File: config.mk
export PLATFORM = ihp-sg13g2
export DESIGN_NAME = taillight_switch_conditioner_flat
export DESIGN_NICKNAME = d
export VERILOG_FILES = /design/src/rtl/taillight_switch_conditioner_if.sv /design/src/rtl/taillight_switch_conditioner.sv /design/src/flat_wrapper.sv
export SDC_FILE = /design/constraint.sdc
export NUM_CORES = 1
export LEC_CHECK = 0
export BUFFER_PORTS_ARGS = -buffer_cell sg13g2_buf_2
export CAP_MARGIN = 25
export CORE_ASPECT_RATIO = 0.8
export CORE_MARGIN = 25
export CORE_UTILIZATION = 40
export CTS_CLUSTER_SIZE = 5
export DETAILED_ROUTE_END_ITERATION = 10
export GPL_TIMING_DRIVEN = 0
export SKIP_CTS_REPAIR_TIMING = 1
export SYNTH_ARGS = -nofsm -noshare
export SYNTH_HDL_FRONTEND = slang
export SYNTH_SLANG_ARGS = --single-unit
File: constraint.sdc
create_clock -name Clock -period 1.4 [get_ports Clock]
set_clock_uncertainty 0.05 [all_clocks]
set_input_delay 0 -clock Clock [delete_from_list [all_inputs] [get_ports Clock]]
set_output_delay 0 -clock Clock [all_outputs]
set_load 0.03 [all_outputs]
File: src/rtl/taillight_switch_conditioner_if.sv
// ---------------------------------------------------------------------------
// taillight_switch_conditioner_if
//   Groups the signals between the switch conditioner and its surroundings.
//   Clock and reset are not part of the bundle.
//
//   Enable  : one-cycle 1 Hz tick shared with the taillight FSM
//   SwIn    : raw asynchronous switches, [2]=left [1]=right [0]=hazard
//   L/R/H   : committed one-hot turn/hazard request to the FSM
//   Changed : one-cycle pulse when a new committed mode becomes visible
//
//   master : drives Enable/SwIn and observes the requests (board/testbench)
//   slave  : the conditioner itself
// ---------------------------------------------------------------------------
interface taillight_switch_conditioner_if;
  logic       Enable;
  logic [2:0] SwIn;
  logic       L;
  logic       R;
  logic       H;
  logic       Changed;

  modport master (
    output Enable, SwIn,
    input  L, R, H, Changed
  );

  modport slave (
    input  Enable, SwIn,
    output L, R, H, Changed
  );
endinterface

File: src/rtl/taillight_switch_conditioner.sv
// ---------------------------------------------------------------------------
// taillight_switch_conditioner
//   Synchronizes and debounces the three raw board switches, decodes them
//   into one mode and commits that mode to one-hot L/R/H levels. Ordinary
//   mode changes wait for the Enable tick so the FSM never sees a request
//   change mid-phase; a hazard request commits on the next clock.
//
//   Ports:
//     Clock : system clock (50 MHz)
//     Reset : synchronous, active-high
//     bus   : taillight_switch_conditioner_if.slave (Enable, SwIn in;
//             L, R, H, Changed out)
//
//   Parameters:
//     DEBOUNCE_CYCLES : consecutive disagreeing cycles before a switch
//                       value is accepted (>= 2)
//     CNT_W           : debounce counter width
//
//   Build option:
//     SWCOND_CONFLICT_HAZARD_EN : when defined, left+right together decode
//     to HAZARD; otherwise they decode to IDLE.
// ---------------------------------------------------------------------------
module taillight_switch_conditioner #(
  parameter int unsigned DEBOUNCE_CYCLES = 1_000_000,
  parameter int unsigned CNT_W           = $clog2(DEBOUNCE_CYCLES)
) (
  input  logic                           Clock,
  input  logic                           Reset,
  taillight_switch_conditioner_if.slave  bus
);

  typedef enum logic [1:0] {
    MODE_IDLE   = 2'd0,
    MODE_LEFT   = 2'd1,
    MODE_RIGHT  = 2'd2,
    MODE_HAZARD = 2'd3
  } mode_e;

  localparam logic [CNT_W-1:0] CNT_MAX = CNT_W'(DEBOUNCE_CYCLES - 1);

  // Two-flop synchronizer per switch bit.
  logic [2:0]       sync1_q, sync1_d;
  logic [2:0]       sync2_q, sync2_d;
  // Debounced level and per-bit disagreement counter.
  logic [2:0]       db_q, db_d;
  logic [CNT_W-1:0] cnt_q [3];
  logic [CNT_W-1:0] cnt_d [3];
  // Committed mode, its one-hot {L,R,H} image and the change pulse.
  mode_e            mode_q, mode_d;
  mode_e            pend_mode;
  logic [2:0]       lrh_q, lrh_d;
  logic             changed_q, changed_d;

  // NOTE: every signal written here gets a default before any branch so no
  // path leaves it unassigned, which would otherwise infer a latch.
  always_comb begin
    sync1_d = bus.SwIn;
    sync2_d = sync1_q;

    // Debounce: the counter only advances while the synchronized bit
    // disagrees; one agreeing cycle clears it, rejecting short glitches.
    db_d = db_q;
    for (int i = 0; i < 3; i++) begin
      cnt_d[i] = cnt_q[i];
      if (sync2_q[i] == db_q[i]) begin
        cnt_d[i] = '0;
      end else if (cnt_q[i] == CNT_MAX) begin
        db_d[i]  = sync2_q[i];
        cnt_d[i] = '0;
      end else begin
        cnt_d[i] = cnt_q[i] + CNT_W'(1);
      end
    end

    // Priority decode of the debounced switches.
    pend_mode = MODE_IDLE;
    if (db_q[0]) begin
      pend_mode = MODE_HAZARD;
    end else if (db_q[2] && db_q[1]) begin
`ifdef SWCOND_CONFLICT_HAZARD_EN
      pend_mode = MODE_HAZARD;
`else
      pend_mode = MODE_IDLE;
`endif
    end else if (db_q[2]) begin
      pend_mode = MODE_LEFT;
    end else if (db_q[1]) begin
      pend_mode = MODE_RIGHT;
    end

    // Entering hazard bypasses the tick; everything else, including
    // leaving hazard, waits for Enable.
    mode_d = mode_q;
    if (pend_mode == MODE_HAZARD && mode_q != MODE_HAZARD) begin
      mode_d = pend_mode;
    end else if (pend_mode != mode_q && bus.Enable) begin
      mode_d = pend_mode;
    end

    lrh_d = 3'b000;
    unique case (mode_d)
      MODE_IDLE:   lrh_d = 3'b000;
      MODE_LEFT:   lrh_d = 3'b100;
      MODE_RIGHT:  lrh_d = 3'b010;
      MODE_HAZARD: lrh_d = 3'b001;
      default:     lrh_d = 3'b000;
    endcase

    changed_d = (mode_d != mode_q);
  end

  // NOTE: state is updated with non-blocking assignments so every flop
  // samples the pre-edge values regardless of statement order.
  always_ff @(posedge Clock) begin
    if (Reset) begin
      sync1_q   <= '0;
      sync2_q   <= '0;
      db_q      <= '0;
      // NOTE: the counter array is reset explicitly; a switch held through
      // reset must then serve a full debounce interval again.
      cnt_q     <= '{default: '0};
      mode_q    <= MODE_IDLE;
      lrh_q     <= 3'b000;
      changed_q <= 1'b0;
    end else begin
      sync1_q   <= sync1_d;
      sync2_q   <= sync2_d;
      db_q      <= db_d;
      cnt_q     <= cnt_d;
      mode_q    <= mode_d;
      lrh_q     <= lrh_d;
      changed_q <= changed_d;
    end
  end

  assign bus.L       = lrh_q[2];
  assign bus.R       = lrh_q[1];
  assign bus.H       = lrh_q[0];
  assign bus.Changed = changed_q;

endmodule

File: src/flat_wrapper.sv
// flat-port wrapper written by rule: the top's interface ports become plain ports
module taillight_switch_conditioner_flat 
#(
  parameter int unsigned DEBOUNCE_CYCLES = 1_000_000,
  parameter int unsigned CNT_W           = $clog2(DEBOUNCE_CYCLES)
)
  (Clock, Reset, bus_Enable, bus_SwIn, bus_L, bus_R, bus_H, bus_Changed);
  taillight_switch_conditioner_if bus_i ();
  input  logic Clock;
  input  logic Reset;
  input wire logic [$bits(bus_i.Enable)-1:0] bus_Enable;
  input wire logic [$bits(bus_i.SwIn)-1:0] bus_SwIn;
  output wire logic [$bits(bus_i.L)-1:0] bus_L;
  output wire logic [$bits(bus_i.R)-1:0] bus_R;
  output wire logic [$bits(bus_i.H)-1:0] bus_H;
  output wire logic [$bits(bus_i.Changed)-1:0] bus_Changed;
  assign bus_i.Enable = bus_Enable;
  assign bus_i.SwIn = bus_SwIn;
  assign bus_L = bus_i.L;
  assign bus_R = bus_i.R;
  assign bus_H = bus_i.H;
  assign bus_Changed = bus_i.Changed;
  taillight_switch_conditioner #(.DEBOUNCE_CYCLES(DEBOUNCE_CYCLES), .CNT_W(CNT_W)) u_core (.Clock(Clock), .Reset(Reset), .bus(bus_i));
endmodule
==> flow_metrics.env, run 1 <==
export IMPL_status="finished with violations"
export IMPL_failed_checks="fanout limit"
export IMPL_finalSetupTns_ns=0
export IMPL_die_w_um=192
export IMPL_path_depth=10
export IMPL_clk_pin_slew_ns=0.03
export IMPL_cts_buffer_depth=2
export IMPL_root_buffer="buf_8"
export IMPL_drt_initial_drc_count=74
export IMPL_gp_congestion=0.455
export IMPL_metal4_wirelength_um=103
export IMPL_maxSlewViolCount=0
export IMPL_wl_metal3_um=3850
export IMPL_fin_area_mm2=0.00830
export IMPL_syn_area_per_cell_um2=18.6
export IMPL_rows=29
export IMPL_gr_total_overflow=0
export IMPL_placed_cell_area_mm2=0.00716
export IMPL_syn_area_mm2=0.00650
export IMPL_required_ns=1.52
export IMPL_hold_class="primary input to flip-flop"
export IMPL_slew_headroom_pct=87.9
export IMPL_crit_chain="and4_2 > and3_2 > nand4_1 > buf_2 > nand2b_1 > buf_8 > buf_8 > buf_8 > buf_8 > nor2_1"
export IMPL_syn_to_final_growth_pct=27.8
export IMPL_numCtsBuffers=17
export IMPL_r2r_setup_slack_ns=0.06
export IMPL_drive_above_1_share_pct=13.5
export IMPL_vdd_drop_max_v=0.00513
export IMPL_crit_top_cell="buf_8"
export IMPL_viasPerCell=4.97
export IMPL_die_area_mm2=0.0316
export IMPL_wl_metal2_um=4780
export IMPL_r2r_start="u_core.cnt_q[3]"
export IMPL_hold_viol_final=0
export IMPL_cellPowerDensity_mw_per_mm2=655
export IMPL_crit_family="simple AND/OR/NAND/NOR gates"
export IMPL_synth_seq_cells=75
export IMPL_drv_fanout=1
export IMPL_die_height_um=164
export IMPL_core_area_mm2=0.0155
export IMPL_fin_crit_sh_pct=95.6
export IMPL_antenna_found_initial=0
export IMPL_period_needed_ns=1.34
export IMPL_worstSetupEndpoint="u_core.cnt_q[13]"
export IMPL_finish_utilization_pct=53.5
export IMPL_synth_ff_type="dfrbpq_1"
export IMPL_cp_max_fo=8
export IMPL_yosys_warnings=1
export IMPL_grt_total_usage_pct=3.96
export IMPL_routed_wl_um=8730
export IMPL_dr_pass1_iters=4
export IMPL_stdcell_count=488
export IMPL_dp_hpwl_um=6160
export IMPL_dp_cells=439
export IMPL_wl_per_cell_um=17.9
export IMPL_initial_core_util_pct=41.9
export IMPL_r2r_cells=10
export IMPL_via_count=2425
export IMPL_grt_max_degree=17
export IMPL_crit_reg2reg_capture="u_core.cnt_q[13]"
export IMPL_diodes=0
export IMPL_synthTopCellsByArea="dfrbpq_1 57%, xnor2_1 8.5%, nor2_1 7.8%"
export IMPL_fin_ws_ns=0.0609
export IMPL_total_power_mw=5.44
export IMPL_hold_ws_ns=0.186
export IMPL_worst_skew_pair_late_latency_ns=0.29
export IMPL_synth_top_area_cell="dfrbpq_1"
export IMPL_cts_tree="done"
export IMPL_grt_pass1_wl_um=14100
export IMPL_cp_slowest_cell="dfrbpq_2"
export IMPL_pre_cts_slack_ns=-0.404
export IMPL_syn_inst=350
export IMPL_yosysSeqAreaShare_pct=56.5
export IMPL_setup_worst_path_end_class="flip-flop"
export IMPL_layout_nets=491
export IMPL_cts_max_level=4
export IMPL_cp_num_buf_inv=5
export IMPL_tap_cell_count=0
export IMPL_worstPathArrival_ns=1.46
export IMPL_cap_violations=0
export IMPL_max_stage_delay_ns=0.19
export IMPL_io_pin_count=10
export IMPL_yosysUniqueCellTypes=34
export IMPL_antenna_left=0
export IMPL_first_global_vias=2480
export IMPL_finalSetupViolCount=0
export IMPL_worstMarginPinSlew_ns=0.303
export IMPL_crit_start="u_core.cnt_q[3]"
export IMPL_max_clock_freq_mhz=747
export IMPL_start_kind="flip-flop"
export IMPL_yosys_area_top_type_share_pct=56.5
export IMPL_port_buffer_count=8
export IMPL_power_leakage_nw=499
export IMPL_worstSetupPathType="flip-flop to flip-flop"
export IMPL_cts_sinks=75
export IMPL_drc_errors=0
flip-flops by register name, indices dropped and copies added (netlist names):
| signal | cells |
|---|---|
| u_core.bus.Changed | 1 |
| u_core.cnt_q | 60 |
| u_core.db_q | 3 |
| u_core.lrh_q | 3 |
| u_core.mode_q | 2 |
| u_core.sync1_q | 3 |
| u_core.sync2_q | 3 |
how the worst min path moves through the flow:
stage | startpoint | depth (start not counted) | endpoint | slack, ns
detailed placement | bus_SwIn[2] | 2 | u_core.sync1_q[2] | 0.10
floorplan | bus_SwIn[0] | 1 | u_core.sync1_q[0] | 0.04
global route | bus_SwIn[0] | 3 | u_core.sync1_q[0] | 0.18
global placement | bus_SwIn[2] | 2 | u_core.sync1_q[2] | 0.10
finish | bus_SwIn[0] | 3 | u_core.sync1_q[0] | 0.19
CTS | bus_SwIn[0] | 2 | u_core.sync1_q[0] | -0.21
power by group:
group / internal, mW / switching (mW)
registers: 2.92 / 0.00460
clock network: 1.72 / 0.718
logic: 0.0364 / 0.0475
total: 4.67 / 0.771
cell usage after synthesis (2+ instances only):
cell and count:
nand2_1 17, nor3_1 11, dfrbpq_1 75, and4_1 3, xnor2_1 38, nor4_1 12, inv_1 16, buf_8 5
nor2b_1 11, buf_1 2, nand3_1 17, nor2_1 70, nand2b_1 7, xor2_1 23, a21oi_1 3, and3_1 3
o21ai_1 4, and2_1 6, nand3b_1 2, nand4_1 11
kinds of logic (layout without fill, tap and decap cells):
kind of cell / after synthesis / after routing / share of synthesized area [%]
DFF: 75 / 75 / 56.5
and+or+nand+nor: 178 / 178 / 24.2
buffers and inverters: 25 / 89 / 3.74
xor gates and xnor gates: 61 / 61 / 13.6
other: 1 / 75 / 0.112
muxes: 2 / 2 / 0.586
AOI/OAI and AO/OA: 8 / 8 / 1.17
worst register-to-register path: stages (launching register included):
cell and delay [ns]:
dfrbpq_2 0.19, and4_2 0.19, and3_2 0.16, nand4_1 0.11, buf_2 0.12, nand2b_1 0.06, buf_8 0.08, buf_8 0.08
buf_8 0.07, buf_8 0.07, nor2_1 0.04
cell usage in the layout (no fill, tap or decap), types with 4 or more instances in the layout:
master / synthesis / layout
tiehi: 1 / 75
nor2_1: 70 / 70
dfrbpq_1: 75 / 61
xnor2_1: 38 / 38
xor2_1: 23 / 23
inv_1: 16 / 21
buf_1: 2 / 20
nand3_1: 17 / 17
nand2_1: 17 / 17
buf_16: 0 / 16
dfrbpq_2: 0 / 14
buf_2: 1 / 13
nor4_1: 12 / 11
nand4_1: 11 / 11
nor2b_1: 11 / 11
nor3_1: 11 / 10
buf_8: 5 / 9
nand2b_1: 7 / 7
and2_1: 6 / 6
buf_4: 1 / 5
dlygate4sd3_1: 0 / 5
o21ai_1: 4 / 4
final cells by class:
type / instances / area (µm²)
timing repair buffer: 42 / 450
sequential: 75 / 3700
buffer: 9 / 156
tie: 75 / 544
inverter: 16 / 87.1
clock buffer: 17 / 749
fill: 845 / 7220
multi-input combinational: 249 / 2590
clock inverter: 5 / 27.2
routing by layer:
layer / vias up / global-route usage [%] / part of all wire [%]
Metal1: 1406 / - / -
Metal2: 1002 / 9.31 / 55
Metal3: 17 / 6.81 / 44
Metal4: 0 / 0 / 1.2
Metal5: - / 0 / 0
Note: power is estimated with default switching activity, not from simulation.
==> run 2, diff against run 1 <==
- CELL_PAD_IN_SITES_DETAIL_PLACEMENT: default -> 1
- CELL_PAD_IN_SITES_GLOBAL_PLACEMENT: default -> 1
- CORE_UTILIZATION: 40 -> 41
- PLACE_DENSITY_LB_ADDON: default -> 0.1
==> run 2 against run 1 <==
  * The flow still finishes with violations (fanout limit)
  * Via count increased by 3.0%
  * Global-route usage is 0.45 points higher
  * First-iteration DRC count shrank 6.8%
  * Register-to-register slack barely moved
  * Largest power group unchanged
==> flow_metrics.env, run 2 (synthesis results as in run 1) <==
export IMPL_slew_headroom_pct=87.3
export IMPL_core_area_mm2=0.0154
export IMPL_worstMarginPinSlew_ns=0.318
export IMPL_start_kind="flip-flop"
export IMPL_grt_pass1_wl_um=15800
export IMPL_finalSetupTns_ns=0
export IMPL_fin_crit_sh_pct=95.3
export IMPL_first_global_vias=2689
export IMPL_period_needed_ns=1.33
export IMPL_largest_register_ffs=60
export IMPL_antenna_found_initial=0
export IMPL_hold_class="primary input to flip-flop"
export IMPL_worstPathArrival_ns=1.46
export IMPL_cap_violations=0
export IMPL_initial_core_util_pct=42.3
export IMPL_cp_max_fo=8
export IMPL_power_leakage_nw=440
export IMPL_syn_to_final_growth_pct=28.2
export IMPL_root_buffer="buf_8"
export IMPL_gp_congestion=0.458
export IMPL_diodes=0
export IMPL_drt_initial_drc_count=69
export IMPL_top_register="u_core.cnt_q"
export IMPL_required_ns=1.53
export IMPL_viasPerCell=5.11
export IMPL_cts_sinks=75
export IMPL_port_buffer_count=8
export IMPL_grt_max_degree=17
export IMPL_dp_hpwl_um=6780
export IMPL_failed_checks="fanout limit"
export IMPL_via_count=2497
export IMPL_cts_buffer_depth=2
export IMPL_grt_total_usage_pct=4.41
export IMPL_cts_max_level=4
export IMPL_max_clock_freq_mhz=749
export IMPL_finalSetupViolCount=0
export IMPL_setup_worst_path_end_class="flip-flop"
export IMPL_drive_above_1_share_pct=12.9
export IMPL_vdd_drop_max_v=0.0142
export IMPL_antenna_left=0
export IMPL_mostFrequentLayoutCells="75 x tiehi, 70 x nor2_1, 62 x dfrbpq_1"
export IMPL_layout_nets=492
export IMPL_cellPowerDensity_mw_per_mm2=652
export IMPL_gr_total_overflow=0
export IMPL_drv_fanout=1
export IMPL_maxSlewViolCount=0
export IMPL_die_w_um=191
export IMPL_numCtsBuffers=17
export IMPL_status="finished with violations"
export IMPL_rows=29
export IMPL_nFillCells=994
export IMPL_io_pin_count=10
export IMPL_worst_skew_pair_late_latency_ns=0.29
export IMPL_tap_cell_count=0
export IMPL_die_area_mm2=0.0310
export IMPL_hold_viol_final=0
export IMPL_wl_per_cell_um=19.9
export IMPL_cts_tree="done"
export IMPL_clk_pin_slew_ns=0.03
export IMPL_final_common_cell="tiehi"
export IMPL_die_height_um=163
export IMPL_worstSetupPathType="flip-flop to flip-flop"
export IMPL_finish_utilization_pct=54.2
export IMPL_drc_errors=0
export IMPL_routed_wl_um=9710
export IMPL_dr_pass1_iters=6
[run 2: changes by cell type in the layout (fill, tap and decap cells not counted), sizes merged]
cell  before  now
buf       63   64
[run 2: stage by stage]
| step | hold slack [ns] | power (mW) | instances | instance area, µm² | setup slack [ns] |
|---|---|---|---|---|---|
| floorplan | 0.0401 | 3.00 | 424 | 7030 | 0.230 |
| global placement | 0.106 | 3.01 | 432 | 7110 | -0.0565 |
| detailed placement | 0.106 | 3.01 | 439 | 7160 | -0.404 |
| CTS | -0.205 | 5.46 | 461 | 7930 | -0.424 |
| global route | 0.179 | 5.59 | 489 | 8330 | -0.0282 |
| finish | 0.183 | 5.43 | 489 | 8330 | 0.0657 |
[run 2: final timing paths]
check	startpoint	to	slack, ns	cells past startpoint
min	bus_SwIn[1]	u_core.sync1_q[1]	0.18	3
min reg2reg	u_core.sync1_q[1]	u_core.sync2_q[1]	0.21	1
max reg2reg	u_core.cnt_q[0]	u_core.cnt_q[15]	0.07	9
max	u_core.cnt_q[0]	u_core.cnt_q[15]	0.07	9
[run 2: layer usage]
layer	wire length, µm	track usage (%)	vias to the layer above
Metal4	57	0	0
Metal2	5630	10.8	1067
Metal1	-	-	1416
Metal5	0	0	-
Metal3	4020	7.21	14
[run 2: worst max-delay path, stage by stage (launching register included)]
cell and delay [ns]:
dfrbpq_2 0.19, and4_2 0.22, and3_1 0.14, nand4_1 0.16, nand2b_1 0.10, buf_8 0.09
buf_8 0.08, buf_8 0.07, buf_8 0.07, nor2_1 0.04
[run 2: where the power goes]
part | internal, mW | switching, mW
Combinational | 0.0369 | 0.0487
Clock | 1.72 | 0.707
Sequential | 2.92 | 0.00489
Total | 4.67 | 0.761
[run 2: final cells by class]
class                           count  area (µm²)  share of cell area [%]
Timing Repair Buffer               44         479                    5.75
Clock buffer                       17         749                    9.00
Sequential cell                    75        3700                    44.4
Tie cell                           75         544                    6.53
Clock inverter                      5        27.2                   0.327
Buffer                              8         132                    1.59
Multi-Input combinational cell    249        2610                    31.4
Inverter                           16        87.1                    1.05
==> run 3, diff against run 2 <==
- BUFFER_PORTS_ARGS: -buffer_cell sg13g2_buf_2 -> -buffer_cell sg13g2_buf_4
- SLEW_MARGIN: default -> 20
==> run 3 against run 2 <==
  * The run still ends with fanout limit unresolved
  * Count of clock-buffer cells in the layout did not move
  * Register-to-register slack hardly changed
  * First-iteration DRC count is 61% higher
  * Via count decreased by 0.24%
  * Critical endpoint is now u_core.cnt_q[55]
  * Sequential power hardly changed
  * Wire length up 1.0%
  * Final area rose by 2.6%
  * Final cell count increased by 1.4%
  * Clock power hardly changed
  * Fmax down 0.93%
  * Non-clock buffer count grew 7
  * Setup slack worse by 0.013 ns
==> flow_metrics.env, run 3 (synthesis results as in run 1) <==
export IMPL_cts_buffer_depth=2
export IMPL_worstHoldStart="bus_SwIn[2]"
export IMPL_first_global_vias=2688
export IMPL_failed_checks="fanout limit"
export IMPL_syn_to_final_growth_pct=31.6
export IMPL_fin_ws_ns=0.0532
export IMPL_power_leakage_nw=433
export IMPL_tap_cell_count=0
export IMPL_mostFrequentLayoutCells="75 x tiehi, 69 x nor2_1, 65 x dfrbpq_1"
export IMPL_r2r_start="u_core.cnt_q[42]"
export IMPL_gp_congestion=0.463
export IMPL_port_buffer_count=8
export IMPL_nFillCells=980
export IMPL_grt_total_usage_pct=4.44
export IMPL_antenna_left=0
export IMPL_drc_errors=0
export IMPL_rows=29
export IMPL_cts_max_level=4
export IMPL_dp_cells=439
export IMPL_viasPerCell=5.02
export IMPL_final_common_cell="tiehi"
export IMPL_core_area_mm2=0.0154
export IMPL_cts_sinks=75
export IMPL_start_kind="flip-flop"
export IMPL_worstSetupPathType="flip-flop to flip-flop"
export IMPL_numCtsBuffers=17
export IMPL_wl_per_cell_um=19.8
export IMPL_drv_fanout=1
export IMPL_root_buffer="buf_8"
export IMPL_grt_max_degree=17
export IMPL_cp_slowest_cell="dfrbpq_2"
export IMPL_max_stage_delay_ns=0.19
export IMPL_finalSetupViolCount=0
export IMPL_maxSlewViolCount=0
export IMPL_required_ns=1.52
export IMPL_clk_pin_slew_ns=0.03
export IMPL_drive_above_1_share_pct=13.5
export IMPL_hold_viol_final=0
export IMPL_drt_initial_drc_count=111
export IMPL_cp_max_fo=8
export IMPL_antenna_found_initial=0
export IMPL_cts_tree="done"
export IMPL_setup_worst_path_end_class="flip-flop"
export IMPL_status="finished with violations"
export IMPL_die_w_um=191
export IMPL_placed_cell_area_mm2=0.00720
export IMPL_initial_core_util_pct=42.3
export IMPL_min_path_cells=3
export IMPL_worst_skew_pair_late_latency_ns=0.29
export IMPL_layout_nets=499
export IMPL_fin_crit_sh_pct=96.2
export IMPL_grt_pass1_wl_um=15900
export IMPL_crit_start="u_core.cnt_q[42]"
export IMPL_crit_top_cell="buf_8"
export IMPL_multi_input_area_mm2=0.00265
export IMPL_die_height_um=163
export IMPL_top_register="u_core.cnt_q"
export IMPL_pre_cts_slack_ns=-0.413
export IMPL_via_count=2491
export IMPL_cap_violations=0
export IMPL_vdd_drop_max_v=0.00749
export IMPL_fin_area_mm2=0.00855
export IMPL_dp_hpwl_um=6900
export IMPL_max_clock_freq_mhz=742
export IMPL_largest_register_ffs=60
export IMPL_crit_chain="nand4_1 > buf_4 > nor3_2 > nand4_1 > nand2b_1 > buf_8 > buf_8 > buf_8 > buf_8 > nor2_1"
export IMPL_cellPowerDensity_mw_per_mm2=637
export IMPL_regArea_mm2=0.00369
export IMPL_routed_wl_um=9810
export IMPL_dr_pass1_iters=4
export IMPL_diodes=0
export IMPL_finalSetupTns_ns=0
export IMPL_gr_total_overflow=0
export IMPL_worstPathArrival_ns=1.47
export IMPL_hold_class="primary input to flip-flop"
export IMPL_die_area_mm2=0.0310
export IMPL_slew_headroom_pct=88.9
export IMPL_io_pin_count=10
export IMPL_worstMarginPinSlew_ns=0.278
export IMPL_period_needed_ns=1.35
export IMPL_r2r_cells=10
export IMPL_stdcell_count=496
==> run 3: cell types whose count changed in the layout (fill, tap and decap cells not counted), sizes merged <==
cell / previous run / this run
buf: 64 / 71
==> run 3: stage by stage <==
step / power, mW / hold slack [ns] / utilization [%]
after floorplan: 3.00 / 0.0401 / -
after detailed placement: 3.02 / 0.105 / 46.9
after global placement: 3.01 / 0.104 / 46.5
final: 5.45 / 0.190 / 55.6
after global routing: 5.60 / 0.177 / 55.6
after CTS: 5.47 / -0.212 / 51.9
==> run 3: layer usage <==
layer	wire [µm]	GRT usage, %	part of all wire (%)
Metal5	0	0	0
Metal4	0	0	0
Metal3	4220	7.12	43
Metal2	5590	11.1	57
==> run 3: cell type report <==
class                   count  share of cell area (%)
plain buffers               9                    2.14
clock buffers              17                    8.76
clock inverters             5                   0.318
inverters                  16                    1.02
multi-input cells         249                    31.0
flip-flops and latches     75                    43.2
tie cells                  75                    6.37
repair buffers             50                    7.22
==> run 3: critical path, delay by kind of cell (launching register included) <==
family                 cells  cell delay [ns]
buffers and inverters      5             0.42
AND/OR/NAND/NOR            5             0.57
flip-flops                 1             0.19
==> run 3: worst paths after layout <==
kind                  endpoint  slack [ns]
max           u_core.cnt_q[55]        0.05
min          u_core.sync1_q[2]        0.19
max reg2reg   u_core.cnt_q[55]        0.05
min reg2reg  u_core.sync2_q[1]        0.21
==> run 3: where the power goes <==
| part | internal [mW] | switching (mW) |
|---|---|---|
| clock | 1.72 | 0.711 |
| sequential | 2.92 | 0.00475 |
| combinational | 0.0457 | 0.0507 |
